[config.mk]
export PLATFORM = ihp-sg13g2
export DESIGN_NAME = vc_push_dispatcher
export DESIGN_NICKNAME = d
export VERILOG_FILES = /design/src/rtl/tl_vc_pkg.sv /design/src/rtl/vc_occupancy_counter.sv /design/src/rtl/vc_push_dispatcher.sv
export SDC_FILE = /design/constraint.sdc
export NUM_CORES = 1
export LEC_CHECK = 0
export ABC_AREA = 1
export BUFFER_PORTS_ARGS = -buffer_cell sg13g2_buf_1
export CAP_MARGIN = 5
export CORE_MARGIN = 20
export CORE_UTILIZATION = 58
export CTS_CLUSTER_DIAMETER = 40
export DETAILED_ROUTE_END_ITERATION = 8
export GPL_TIMING_DRIVEN = 1
export PLACE_DENSITY_LB_ADDON = 0.2
export SLEW_MARGIN = 20
export SYNTH_ARGS = -nofsm -noshare
export SYNTH_HDL_FRONTEND = slang
export SYNTH_HIERARCHICAL = 1
export SYNTH_SLANG_ARGS = --single-unit
[constraint.sdc]
create_clock -name clk -period 1.86 [get_ports clk]
set_clock_uncertainty 0.2 [all_clocks]
set_input_delay 0.372 -clock clk [delete_from_list [all_inputs] [get_ports clk]]
set_output_delay 0.372 -clock clk [all_outputs]
set_load 0.03 [all_outputs]
[src/rtl/tl_vc_pkg.sv]
// Shared definitions for the transaction-layer virtual-channel push path:
// VC count, dispatcher FSM states, class-field decode and one-hot VC encode.
package tl_vc_pkg;

  localparam int NUM_VC = 4;

  typedef enum logic [1:0] {
    IDLE  = 2'd0,
    ISSUE = 2'd1,
    STALL = 2'd2
  } vc_state_e;

  // Extracts the 2-bit class field located at bit lsb of a (zero-extended) word.
  function automatic logic [1:0] class_decode(input logic [31:0] word, input int lsb);
    logic [31:0] shifted;
    shifted = word >> lsb;
    return shifted[1:0];
  endfunction

  function automatic logic [NUM_VC-1:0] vc_onehot(input logic [1:0] vc);
    logic [NUM_VC-1:0] oh;
    oh     = '0;
    oh[vc] = 1'b1;
    return oh;
  endfunction

endpackage

[src/rtl/vc_occupancy_counter.sv]
// Per-VC FIFO occupancy tracker: +1 on push, -1 on pop, unchanged on both,
// and flags a pop seen while the count is already zero.
module vc_occupancy_counter #(
  parameter int CNT_W = 4
) (
  input  logic             clk_i,
  input  logic             rst_ni,
  input  logic             push_i,
  input  logic             pop_i,
  output logic [CNT_W-1:0] count_o,
  output logic             underflow_o
);

  logic [CNT_W-1:0] cnt_q, cnt_d;

  always_comb begin
    cnt_d       = cnt_q;
    underflow_o = 1'b0;
    case ({push_i, pop_i})
      2'b10: cnt_d = cnt_q + 1'b1;
      2'b01: begin
        if (cnt_q == '0) underflow_o = 1'b1;
        else             cnt_d       = cnt_q - 1'b1;
      end
      default: cnt_d = cnt_q;
    endcase
  end

  always_ff @(posedge clk_i or negedge rst_ni) begin
    if (!rst_ni) cnt_q <= '0;
    else         cnt_q <= cnt_d;
  end

  assign count_o = cnt_q;

endmodule

[src/rtl/vc_push_dispatcher.sv]
// Write-side VC dispatcher: holds one upstream word, pushes it into the VC FIFO
// named by its class field and backpressures while that FIFO has no room.
// Optional per-VC push totals are built when DISPATCH_STATS_EN is defined.
module vc_push_dispatcher
  import tl_vc_pkg::*;
#(
  parameter int DATA_W     = 6,
  parameter int CLASS_LSB  = 4,
  parameter int FIFO_DEPTH = 8,
  parameter int STALL_W    = 8
) (
  input  logic               clk,
  input  logic               reset_L,
  input  logic [DATA_W-1:0]  in_data,
  input  logic               in_valid,
  output logic               in_ready,
  input  logic [NUM_VC-1:0]  almost_full,
  input  logic [NUM_VC-1:0]  pop,
  output logic [NUM_VC-1:0]  push,
  output logic [DATA_W-1:0]  data_out,
  output logic               stall,
  output logic [STALL_W-1:0] stall_cycles,
  output logic               underflow_err
`ifdef DISPATCH_STATS_EN
  ,
  output logic [NUM_VC*16-1:0] vc_push_total
`endif
);

  localparam int CNT_W  = $clog2(FIFO_DEPTH) + 1;
  localparam int CNT_W1 = CNT_W + 1;
  localparam logic [CNT_W:0] DEPTH_LIM = CNT_W1'(FIFO_DEPTH);

  vc_state_e            state_q, state_d;
  logic [DATA_W-1:0]    hold_q, hold_d;
  logic [NUM_VC-1:0]    push_q, push_d;
  logic [DATA_W-1:0]    data_q, data_d;
  logic                 stall_q, stall_d;
  logic [STALL_W-1:0]   stall_cnt_q, stall_cnt_d;
  logic                 uf_q, uf_d;

  logic [CNT_W-1:0]     cnt [NUM_VC];
  logic [NUM_VC-1:0]    uf_evt;
  logic [1:0]           target;
  logic [CNT_W:0]       committed;
  logic                 space_ok;
  logic                 xfer;
  logic                 issue;

  assign target = class_decode(32'(hold_q), CLASS_LSB);

  // A push already on the output is not yet in cnt; include it so that
  // back-to-back words to one VC can never overrun its FIFO.
  assign committed = {1'b0, cnt[target]} + {{CNT_W{1'b0}}, push_q[target]};
  assign space_ok  = !almost_full[target] && (committed < DEPTH_LIM);

  assign in_ready = reset_L && ((state_q == IDLE) || space_ok);
  assign xfer     = in_valid && in_ready;

  always_ff @(posedge clk or negedge reset_L) begin
    if (!reset_L) state_q <= IDLE;
    else          state_q <= state_d;
  end

  always_comb begin
    state_d = state_q;
    unique case (state_q)
      IDLE:         if (xfer) state_d = ISSUE;
      ISSUE, STALL: begin
        if (space_ok) state_d = xfer ? ISSUE : IDLE;
        else          state_d = STALL;
      end
      default:      state_d = IDLE;
    endcase
  end

  always_comb begin
    issue       = (state_q != IDLE) && space_ok;
    hold_d      = xfer  ? in_data            : hold_q;
    push_d      = issue ? vc_onehot(target)  : '0;
    data_d      = issue ? hold_q             : data_q;
    stall_d     = (state_d == STALL);
    stall_cnt_d = stall_cnt_q;
    if (stall_d && (stall_cnt_q != '1)) stall_cnt_d = stall_cnt_q + 1'b1;
    uf_d        = uf_q | (|uf_evt);
  end

  always_ff @(posedge clk or negedge reset_L) begin
    if (!reset_L) begin
      hold_q      <= '0;
      push_q      <= '0;
      data_q      <= '0;
      stall_q     <= 1'b0;
      stall_cnt_q <= '0;
      uf_q        <= 1'b0;
    end else begin
      hold_q      <= hold_d;
      push_q      <= push_d;
      data_q      <= data_d;
      stall_q     <= stall_d;
      stall_cnt_q <= stall_cnt_d;
      uf_q        <= uf_d;
    end
  end

  for (genvar g = 0; g < NUM_VC; g++) begin : g_occ
    vc_occupancy_counter #(
      .CNT_W (CNT_W)
    ) u_occ (
      .clk_i       (clk),
      .rst_ni      (reset_L),
      .push_i      (push_q[g]),
      .pop_i       (pop[g]),
      .count_o     (cnt[g]),
      .underflow_o (uf_evt[g])
    );
  end

`ifdef DISPATCH_STATS_EN
  for (genvar g = 0; g < NUM_VC; g++) begin : g_stats
    logic [15:0] tot_q;
    always_ff @(posedge clk or negedge reset_L) begin
      if (!reset_L)       tot_q <= '0;
      else if (push_q[g]) tot_q <= tot_q + 16'd1;
    end
    assign vc_push_total[16*g +: 16] = tot_q;
  end
`endif

  assign push          = push_q;
  assign data_out      = data_q;
  assign stall         = stall_q;
  assign stall_cycles  = stall_cnt_q;
  assign underflow_err = uf_q;

endmodule

### Yosys cells after proc, flatten, opt, wreduce, memory -nomap -nowiden

Cells that the tools add are included.

* $add $sub $neg: 10
* magnitude comparators: 4
* equality and inequality tests: 16
* multiplexer cells: 30
* bitwise gates (word level): 2
* reduce and logical (&&, ||, !) cells: 24

Operators with widths (number)
* $pmux W4 S2: 4
* $mux W4: 7
* $add A4 B1 Y4 const B: 4
* $logic_not A4 Y1: 4
* $sub A4 B1 Y4 const B: 4
* $eq A2 B2 Y1 const B: 6
* $mux W1: 12
* $eq A2 B1 Y1 const B: 5
* $reduce_bool A2 Y1: 5
* $add A8 B1 Y8 const B: 1
* $bmux W4 S2: 1
* $ne A2 B2 Y1 const B: 4
* $ne A8 B8 Y1 const B: 1
* $reduce_and A2 Y1: 4
* $logic_and A1 B1 Y1: 6
* $add A4 B1 Y5: 1
* $lt A5 B4 Y1 const B: 1
* $bmux W1 S2: 2
* $mux W2: 2
* $pmux W2 S2: 1
* $reduce_or A4 Y1: 1
* $ge A3 B3 Y1 const B: 1
* $lt A2 B3 Y1 const B: 1
* $not A2 Y3: 1
* other kinds (7): 7

* bits in registers: 44
* word-level logic and storage cells: 97

### Longest topological paths before layout

Gate-level depths: netlist of the first run.

* depth after elaboration: 15
* mapped depth: 12
* gate-level depth less buffers: 12

### By module

Netlist of the first run, hierarchy kept.

Modules (own cells, without submodules)
* vc_push_dispatcher: instances 1, cells each 164, area each 2563.7 um^2, seq. area each 1322.7 um^2
* vc_occupancy_counter: instances 4, cells each 38, area each 509.8 um^2, seq. area each 196.0 um^2

### Worst setup path before layout of the first run

Ideal clock, no wire load.

* path type: input to output
* start point: in almost_full[0]
* end point: out in_ready
* data arrival time: 1.012 ns
* required time: 1.288 ns
* slack: 0.276 ns
* cell stages on the path: 5
* cells stage by stage: o21ai_1 nand2_1 nor3_2 a21oi_2 nor2b_1

* longest elaborated chain between the ends: 6

RTL lines
* from (decl): RTL line vc_push_dispatcher.sv:17 `input logic [NUM_VC-1:0] almost_full,`
* $bmux W1 S2: RTL line vc_push_dispatcher.sv:55 `assign space_ok = !almost_full[target] && (committed < DEPTH_LIM);`
* $mux W1 (implied by the code): RTL line vc_push_dispatcher.sv:55
* $logic_not A1 Y1: RTL line vc_push_dispatcher.sv:55
* $logic_and A1 B1 Y1: RTL line vc_push_dispatcher.sv:55
* $logic_or A1 B1 Y1: RTL line vc_push_dispatcher.sv:57 `assign in_ready = reset_L && ((state_q == IDLE) || space_ok);`
* $logic_and A1 B1 Y1: RTL line vc_push_dispatcher.sv:57
* to (decl): RTL line vc_push_dispatcher.sv:16 `output logic in_ready,`

Every way passes these cells. The select of a mux whose other input is x is not followed.

### Worst setup path after layout of the first run

* start point: reg hold_q[5]
* end point: out in_ready

* longest elaborated chain between the ends: 9

RTL lines
* from (decl): RTL line vc_push_dispatcher.sv:35 `logic [DATA_W-1:0] hold_q, hold_d;`
* from (signal assigned): RTL line vc_push_dispatcher.sv:97 `hold_q <= hold_d;`
* $not A2 Y3 (implied by the code): RTL line vc_push_dispatcher.sv:54 `assign committed = {1'b0, cnt[target]} + {{CNT_W{1'b0}}, push_q[target]};`
* $bmux W4 S2: RTL line vc_push_dispatcher.sv:54
* $mux W4 (implied by the code) (2 in a row): RTL line vc_push_dispatcher.sv:54
* $add A4 B1 Y5: RTL line vc_push_dispatcher.sv:54
* $lt A5 B4 Y1: RTL line vc_push_dispatcher.sv:55
* $logic_and A1 B1 Y1 *: RTL line vc_push_dispatcher.sv:55
* $logic_or A1 B1 Y1 *: RTL line vc_push_dispatcher.sv:57
* $logic_and A1 B1 Y1 *: RTL line vc_push_dispatcher.sv:57

Every way passes the cells marked *; elsewhere a longest branch is shown, timed or not. The select of a mux whose other input is x is not followed.

==> impl_metrics.ini, run 1 <==
[run_status]
status = finished, final reports clean

[sta]
worstMarginPinSlew_ns = 0.411
setup_violations = 0
fin_crit_sh_pct = 94.5
tns_ns = 0
min_period_ns = 1.76
relSlewSlack_pct = 83.6
finalHoldViolations = 0
hold_ws_ns = 0.0934
drv_fanout = 0
drv_slew = 0
fmax_ghz = 0.569

[worst_hold_path]
min_path_type = reg2reg

[worst_setup_path]
critPathLaunchType = register
arrival_ns = 1.19
crit_required_ns = 1.29
path_max_fanout = 7
worstSetupEndpointType = output pin
r2r_setup_slack_ns = 0.23
worstSetupPathType = reg2out

[logic_synthesis]
synth_top_area_cell = dfrbpq_1
syn-mean-instance-area_um2 = 14.6
syn_nets = 333
synth_cell_types = 23
ys_seq_area_share_pct = 45.8
yosysWarnings = 7
ys_ff_latch = 43
syn_inst = 316
synth_top_cell_area_share_pct = 45.8
yosys-top-cells-area = dfrbpq_1, nand2_1, xnor2_1, nor2_1, nand3_1
syn_area_mm2 = 0.00460

[global_route]
grt_max_degree = 9
antenna_found_initial = 0
grt_overflow = 0
grt_use_metal3_pct = 9.99
grt_pass1_vias = 2111
grtUsagemetal4_pct = 0.258
grt_util_metal2_pct = 17.5
grt-busiest-layer = Metal2
grt_first_pass_wirelength_um = 12400
grtUsageTotal_pct = 6.70

[clocking]
cts_tree = built
insertion_delay_ns = 0.23
cts_root_buf = buf_4
clock_sinks = 43
htreeDepth = 3
numCtsBuffers = 9
clock_path_buffers = 2
clk_pin_slew_worst_paths_ns = 0.05
hold_buffers = 0

[floorplan]
n_tap_cell = 0
die_h_um = 129
rows = 22
die_area_mm2 = 0.0167
core-area_mm2 = 0.00738
num_io_pins = 38
initial_core_util_pct = 62.3
fp.dieW_um = 129

[final_layout]
final_common_cell = nand2_1
area_delta_synth_final_pct = 11.2
fin_nets = 397
most-common-layout-cells = nand2_1, buf_1, dfrbpq_1
layout-drive-gt1-share_pct = 15.4
diodes = 0

[drt]
antenna_left = 0
drtIter0Drc = 95
via_per_inst = 5.39
vias = 2066
wl_per_cell_um = 20.0
drc = 0
drtPass1Iterations = 4
drt-total-wl_um = 7670

[power]
peakVddDrop_mv = 7.09
p_leak_nw = 164
power.density_mw_per_mm2 = 727

[placed_design]
gp_congestion = 0.519
io_buffers = 37
place_hpwl_um = 6050

[job]
cap_violations = 0
cell type report:
class | count | area [um2]
Fill cell | 379 | 2270
Multi-Input combinational cell | 234 | 2190
Sequential cell | 43 | 2110
Timing Repair Buffer | 57 | 419
Inverter | 35 | 243
Clock buffer | 9 | 131
Clock inverter | 5 | 27.2
what timing repair did:
action                                  CTS  global route
setup buffers                             0             5
gates resized for setup                   2             3
hold endpoints to repair                  0             0
pin swaps                                 0             1
endpoints found under the setup margin    1             1
flip-flops by register name (all words and copies together), names as in the netlist:
| name | flops |
|---|---|
| hold_q | 6 |
| underflow_err | 1 |
| state_q | 1 |
| push | 4 |
| g_occ.u_occ/count_o | 16 |
| stall_cycles | 8 |
| stall | 1 |
| data_out | 6 |
synth_stat cells:
library cell	number
xor2_1	3
nor2_1	32
nor3_1	5
nand2_1	78
nor3_2	2
buf_8	2
nand2_2	16
inv_2	5
nor2_2	8
nand4_1	14
nand3_1	20
inv_1	22
o21ai_1	9
dfrbpq_1	43
a21oi_2	5
inv_4	8
buf_2	2
mux2_1	4
a21oi_1	8
xnor2_1	18
nor2b_1	7
nor2b_2	1
nand2b_1	4
logic make-up (layout without fill, tap and decap cells):
family | count (synthesis) | count (layout) | synth area share [%]
compound gates | 22 | 22 | 4.93
buf+inv | 39 | 106 | 6.70
mux | 4 | 4 | 1.58
simple gates | 187 | 187 | 34.4
xor+xnor | 21 | 21 | 6.62
flops | 43 | 43 | 45.8
path summary, 6_finish.rpt:
| kind | start | endpoint | depth (start not counted) |
|---|---|---|---|
| max | hold_q[5] | in_ready | 9 |
| max reg2reg | hold_q[4] | push[1] | 11 |
| max in group asynchronous | reset_L | g_occ[1].u_occ/count_o[2] | 4 |
| min reg2reg | hold_q[3] | hold_q[3] | 2 |
| min | hold_q[3] | hold_q[3] | 2 |
| min in group asynchronous | reset_L | data_out[2] | 2 |
through the flow:
step | cells | util [%] | area (um2) | total power [mW] | setup slack, ns
after global routing | 383 | 69.3 | 5120 | 3.96 | -0.0123
after detailed placement | 364 | 66.6 | 4920 | 3.31 | 0.175
final | 383 | 69.3 | 5120 | 3.72 | 0.102
after CTS | 378 | 68.7 | 5080 | 3.71 | 0.0343
after floorplan | 316 | - | 4600 | 3.01 | 0.276
after global placement | 364 | 66.6 | 4920 | 3.26 | 0.196
critical path: stages, from the launching register on:
cell	delay [ns]
dfrbpq_2	0.24
buf_2	0.13
nand3_1	0.08
nand2_1	0.05
nor2_1	0.04
nor2_1	0.08
nand2_2	0.10
a21oi_2	0.08
nor2b_1	0.04
buf_2	0.11
where the power goes:
| part | internal, mW | switching [mW] | total (mW) |
|---|---|---|---|
| registers | 1.76 | 0.245 | 2.01 |
| clock network | 0.186 | 0.204 | 0.390 |
| logic | 0.544 | 0.783 | 1.33 |
| total | 2.49 | 1.23 | 3.72 |
layer usage:
metal	up-vias	routed length, um
Metal1	1178	-
Metal5	-	0
Metal4	0	241
Metal3	31	3150
Metal2	857	4280
No activity file was read; power rests on OpenSTA's default activity.
==> inputs of run 2 (changes only) <==
--- a/constraint.sdc
+++ b/constraint.sdc
@@ -3,3 +3,3 @@
 set_input_delay 0.372 -clock clk [delete_from_list [all_inputs] [get_ports clk]]
 set_output_delay 0.372 -clock clk [all_outputs]
-set_load 0.03 [all_outputs]
+set_load 0.02 [all_outputs]
==> run 2 against run 1 <==
Hold slack is essentially flat. Combinational power down 5%. Sequential cell count is the same. Sequential power about the same. Total power is 1.4% lower. Routed wire length down 1.2%. Via count grew 2.3%. Cell count is 0.52% higher. Register-to-register slack improved by 0.06 ns. Count of clock-buffer cells in the layout stayed put. Largest power group unchanged.
==> impl_metrics.ini, run 2 (synthesis results as in run 1) <==
[sta]
drv_slew = 0
worstMarginPinSlew_ns = 0.265
setup_violations = 0
fin_crit_sh_pct = 94.4
worst_slack_ns = 0.105
relSlewSlack_pct = 89.4
finalHoldViolations = 0
min_period_ns = 1.76
drv_fanout = 0
hold_ws_ns = 0.0933
fmax_ghz = 0.570

[final_layout]
postLayoutCellArea_mm2 = 0.00513
most-common-layout-cells = nand2_1, buf_1, dfrbpq_1
multiInputGateArea_mm2 = 0.00219
largest_register_ffs = 16
area_delta_synth_final_pct = 11.5
register_area_mm2 = 0.00211
fin_nets = 399
fillers = 361
layout-drive-gt1-share_pct = 15.1
diodes = 0
final_common_cell = nand2_1

[worst_setup_path]
cpMostUsedCell = buf_1
worstSetupEndpointType = output pin
cp_slowest_stage_delay_ns = 0.24
critPathLaunchType = register
reg2reg_to = hold_q[3]
worst-path-stages = 8
r2r_setup_slack_ns = 0.29
crit_required_ns = 1.29
crit_slowest_cell = dfrbpq_2
crit_family = simple AND/OR/NAND/NOR gates
cp_cell_sequence = buf_1, nor2_2, o21ai_1, nand2_1, nor3_2, a21oi_2, nor2b_1, buf_1
worstSetupPathType = reg2out
path_buf_inv = 2
arrival_ns = 1.18
r2r_start = hold_q[5]
rr_worst_depth = 10
path_max_fanout = 7

[drt]
via_per_inst = 5.49
antenna_left = 0
wl_per_cell_um = 19.7
drc = 0
drt-total-wl_um = 7580
drtIter0Drc = 80
drtPass1Iterations = 4
vias = 2114

[job]
cap_violations = 0

[clocking]
clock_sinks = 43
clock_path_buffers = 2
htreeDepth = 3
insertion_delay_ns = 0.22
cts_root_buf = buf_4
cts_tree = built
clk_pin_slew_worst_paths_ns = 0.05
numCtsBuffers = 9
hold_buffers = 0

[placed_design]
gp_congestion = 0.515
io_buffers = 37
pre_cts_ws_ns = 0.186
place_hpwl_um = 6050
place_area_mm2 = 0.00492

[global_route]
grt_first_pass_wirelength_um = 12300
grtUsageTotal_pct = 6.55
grt_overflow = 0
grt_max_degree = 9
antenna_found_initial = 0
grt_pass1_vias = 2105

[floorplan]
n_tap_cell = 0
fp.dieW_um = 129
die_h_um = 129
die_area_mm2 = 0.0167
core-area_mm2 = 0.00738
rows = 22
num_io_pins = 38
initial_core_util_pct = 62.3

[power]
pwr-share-comb_pct = 34.6
p_clk_share_pct = 10.7
peakVddDrop_mv = 5.55
sw_frac_of_total_pct = 32.2
seq_power_share_pct = 54.6
power.total_mw = 3.67
p_sw_mw = 1.18
p_int_mw = 2.49
power.density_mw_per_mm2 = 715
p_leak_nw = 166

[run_status]
status = finished, final reports clean

[worst_hold_path]
hold_start = data_out[5]
whs_path_depth = 2
min_path_type = reg2reg
whs_endpoint = data_out[5]
-- run 2: cell types whose count changed in the layout (fill, tap and decap cells not counted) --
| cell | previous run | this run |
|---|---|---|
| buf_2 | 3 | 2 |
| buf_1 | 54 | 57 |
-- run 2: timing repair --
item                                    CTS  global route
resized for setup                         1             3
setup buffers                             0             6
endpoints found under the hold margin     0             0
endpoints found under the setup margin    1             1
-- run 2: per-stage QoR --
step | utilization (%) | std cells | TNS (ns)
2_1_floorplan | - | 316 | 0
3_3_place_gp | 66.7 | 365 | 0
3_5_place_dp | 66.7 | 365 | 0
4_1_cts | 68.8 | 379 | 0
5_1_grt | 69.5 | 385 | -0.00889
6_report | 69.5 | 385 | 0
-- run 2: worst register-to-register path, stage delays in order, from the launching register on --
cell      delay, ns
dfrbpq_2       0.24
buf_1          0.10
nor2_2         0.04
o21ai_1        0.04
nand2_1        0.11
nor3_2         0.14
nand2_2        0.09
nand2_2        0.09
nand3_1        0.25
nand2_1        0.08
nand2_1        0.06
-- run 2: layout make-up --
class	count	share of cell area (%)
multi-input combinational	234	42.6
clock buffer	9	2.55
inverter	35	4.74
timing repair buffer	59	8.42
sequential	43	41.1
clock inverter	5	0.530
-- run 2: worst max-delay path by stage --
stage,startpoint,endpoint,slack [ns]
6_report,hold_q[5],in_ready,0.10
4_1_cts,hold_q[5],in_ready,0.006
3_3_place_gp,almost_full[0],in_ready,0.23
2_1_floorplan,almost_full[0],in_ready,0.34
3_5_place_dp,almost_full[0],hold_q[3],0.19
5_1_grt,hold_q[5],in_ready,-0.009
-- run 2: power groups by stage --
stage / clock network (mW) / logic, mW / registers (mW)
floorplan: 0 / 0.931 / 2.03
global placement: 0 / 1.19 / 2.02
detailed placement: 0 / 1.24 / 2.03
CTS: 0.403 / 1.24 / 2.02
global route: 0.438 / 1.43 / 2.05
finish: 0.394 / 1.27 / 2.01
-- run 2: routing by layer --
metal	wire (um)	vias to the layer above	global-route usage [%]
Metal5	30	-	0
Metal4	132	8	0
Metal3	3160	41	10.0
Metal2	4260	891	17.0
Metal1	-	1174	-
==> inputs of run 3 (changes only) <==
- GPL_TIMING_DRIVEN: 1 -> 0
==> run 3 against run 2 <==
Setup slack better by 0.0072 ns. Clock power about the same. Register-to-register slack worse by 0.06 ns. First-iteration DRC count up 11%. Via count up 0.61%. Sequential cell count unchanged. Critical endpoint unchanged. Largest power group unchanged.
==> impl_metrics.ini, run 3 (synthesis results as in run 1) <==
[clocking]
hold_buffers = 0
insertion_delay_ns = 0.23
clock_path_buffers = 2
htreeDepth = 3
cts_tree = built
cts_root_buf = buf_4
clock_sinks = 43
clk_pin_slew_worst_paths_ns = 0.04
numCtsBuffers = 9

[worst_hold_path]
min_path_type = reg2reg
whs_path_depth = 2
hold_start = data_out[5]

[global_route]
grt_overflow = 0
grt_max_degree = 9
grt_first_pass_wirelength_um = 12600
antenna_found_initial = 0
grtUsageTotal_pct = 6.76
grt_pass1_vias = 2149

[sta]
drv_slew = 0
relSlewSlack_pct = 86.0
min_period_ns = 1.75
tns_ns = 0
rsz0062_at_grt = no
worstMarginPinSlew_ns = 0.352
setup_violations = 0
fin_crit_sh_pct = 94.0
fmax_ghz = 0.572
finalHoldViolations = 0
drv_fanout = 0

[job]
cap_violations = 0

[floorplan]
core-area_mm2 = 0.00738
initial_core_util_pct = 62.3
n_tap_cell = 0
rows = 22
fp.dieW_um = 129
num_io_pins = 38
die_h_um = 129
die_area_mm2 = 0.0167

[worst_setup_path]
crit_required_ns = 1.29
arrival_ns = 1.18
cp_slowest_stage_delay_ns = 0.20
cp_cell_sequence = buf_8, buf_4, nand3_1, nand2_1, nor2_1, nor2_2, nand2_2, a21oi_2, nor2b_1, buf_2
cp-startpoint = hold_q[5]
crit_slowest_cell = dfrbpq_2
rr_worst_depth = 12
critPathLaunchType = register
crit_family = simple AND/OR/NAND/NOR gates
path_buf_inv = 3
r2r_start = hold_q[5]
worstSetupPathType = reg2out
worst-path-stages = 10
worstSetupEndpointType = output pin
path_max_fanout = 8

[drt]
metal2_length_um = 4250
wl_per_cell_um = 20.0
wl_metal4_um = 144
drtPass1Iterations = 4
antenna_left = 0
dr_wl_metal3_um = 3270
vias = 2127
drt-total-wl_um = 7680
via_per_inst = 5.54
drc = 0
drtIter0Drc = 89

[final_layout]
layout-drive-gt1-share_pct = 16.9
postLayoutCellArea_mm2 = 0.00518
most-common-layout-cells = nand2_1, buf_1, dfrbpq_1
diodes = 0
final_common_cell = nand2_1
fin_nets = 398
area_delta_synth_final_pct = 12.6
fin_cells = 384
fillers = 380
largest_register_ffs = 16

[run_status]
status = finished, final reports clean

[power]
p_leak_nw = 161
power.total_mw = 3.73
power.density_mw_per_mm2 = 719
peakVddDrop_mv = 7.58

[placed_design]
placedCellCount = 365
gp_congestion = 0.519
place_hpwl_um = 6020
io_buffers = 37
place_area_mm2 = 0.00496
==> run 3: metal layers <==
layer,track usage (%),share of wire [%],up-vias
Metal5,0,0.18,-
Metal2,17.5,55,917
Metal1,-,-,1180
Metal4,0.143,1.9,2
Metal3,10.3,43,28
==> run 3: worst paths after layout <==
kind                                   endpoint  slack [ns]
min in group asynchronous       stall_cycles[5]        0.34
max in group asynchronous               push[3]        0.69
worst min register to register      data_out[5]         0.1
worst max register to register      data_out[2]        0.23
worst min-delay path                data_out[5]         0.1
worst max-delay path                   in_ready        0.11
==> run 3: timing repair <==
action                     CTS  global route
setup endpoints to repair    1             1
gates resized for setup      3             5
setup buffers                1             4
pin swaps                    0             1
==> run 3: report_power, final <==
part | total [mW] | switching (mW) | internal, mW
sequential | 2.00 | 0.237 | 1.76
combinational | 1.33 | 0.752 | 0.581
clock | 0.394 | 0.208 | 0.186
total | 3.73 | 1.20 | 2.53
==> run 3: layout make-up <==
class                           count  area (um2)  area share (%)
Buffer                              4        65.3            1.26
Sequential cell                    43        2110            40.7
Clock buffer                        9         131            2.52
Clock inverter                      5        27.2           0.525
Inverter                           35         243            4.69
Multi-Input combinational cell    234        2190            42.3
Timing Repair Buffer               54         415            8.02
==> run 3: through the flow <==
stage,setup WS [ns],utilization (%),hold slack (ns)
finish,0.112,70.2,0.0951
detailed placement,0.0780,67.1,0.0832
CTS,0.00673,69.5,0.0961
floorplan,0.336,-,0.0653
global placement,-0.500,66.0,0.0781
global route,0.00108,70.2,0.100
==> run 3: tightest hold or removal path, cell delays in order (launching register included) <==
cell and delay [ns]:
dfrbpq_1 0.18, nand2_1 0.04, o21ai_1 0.04
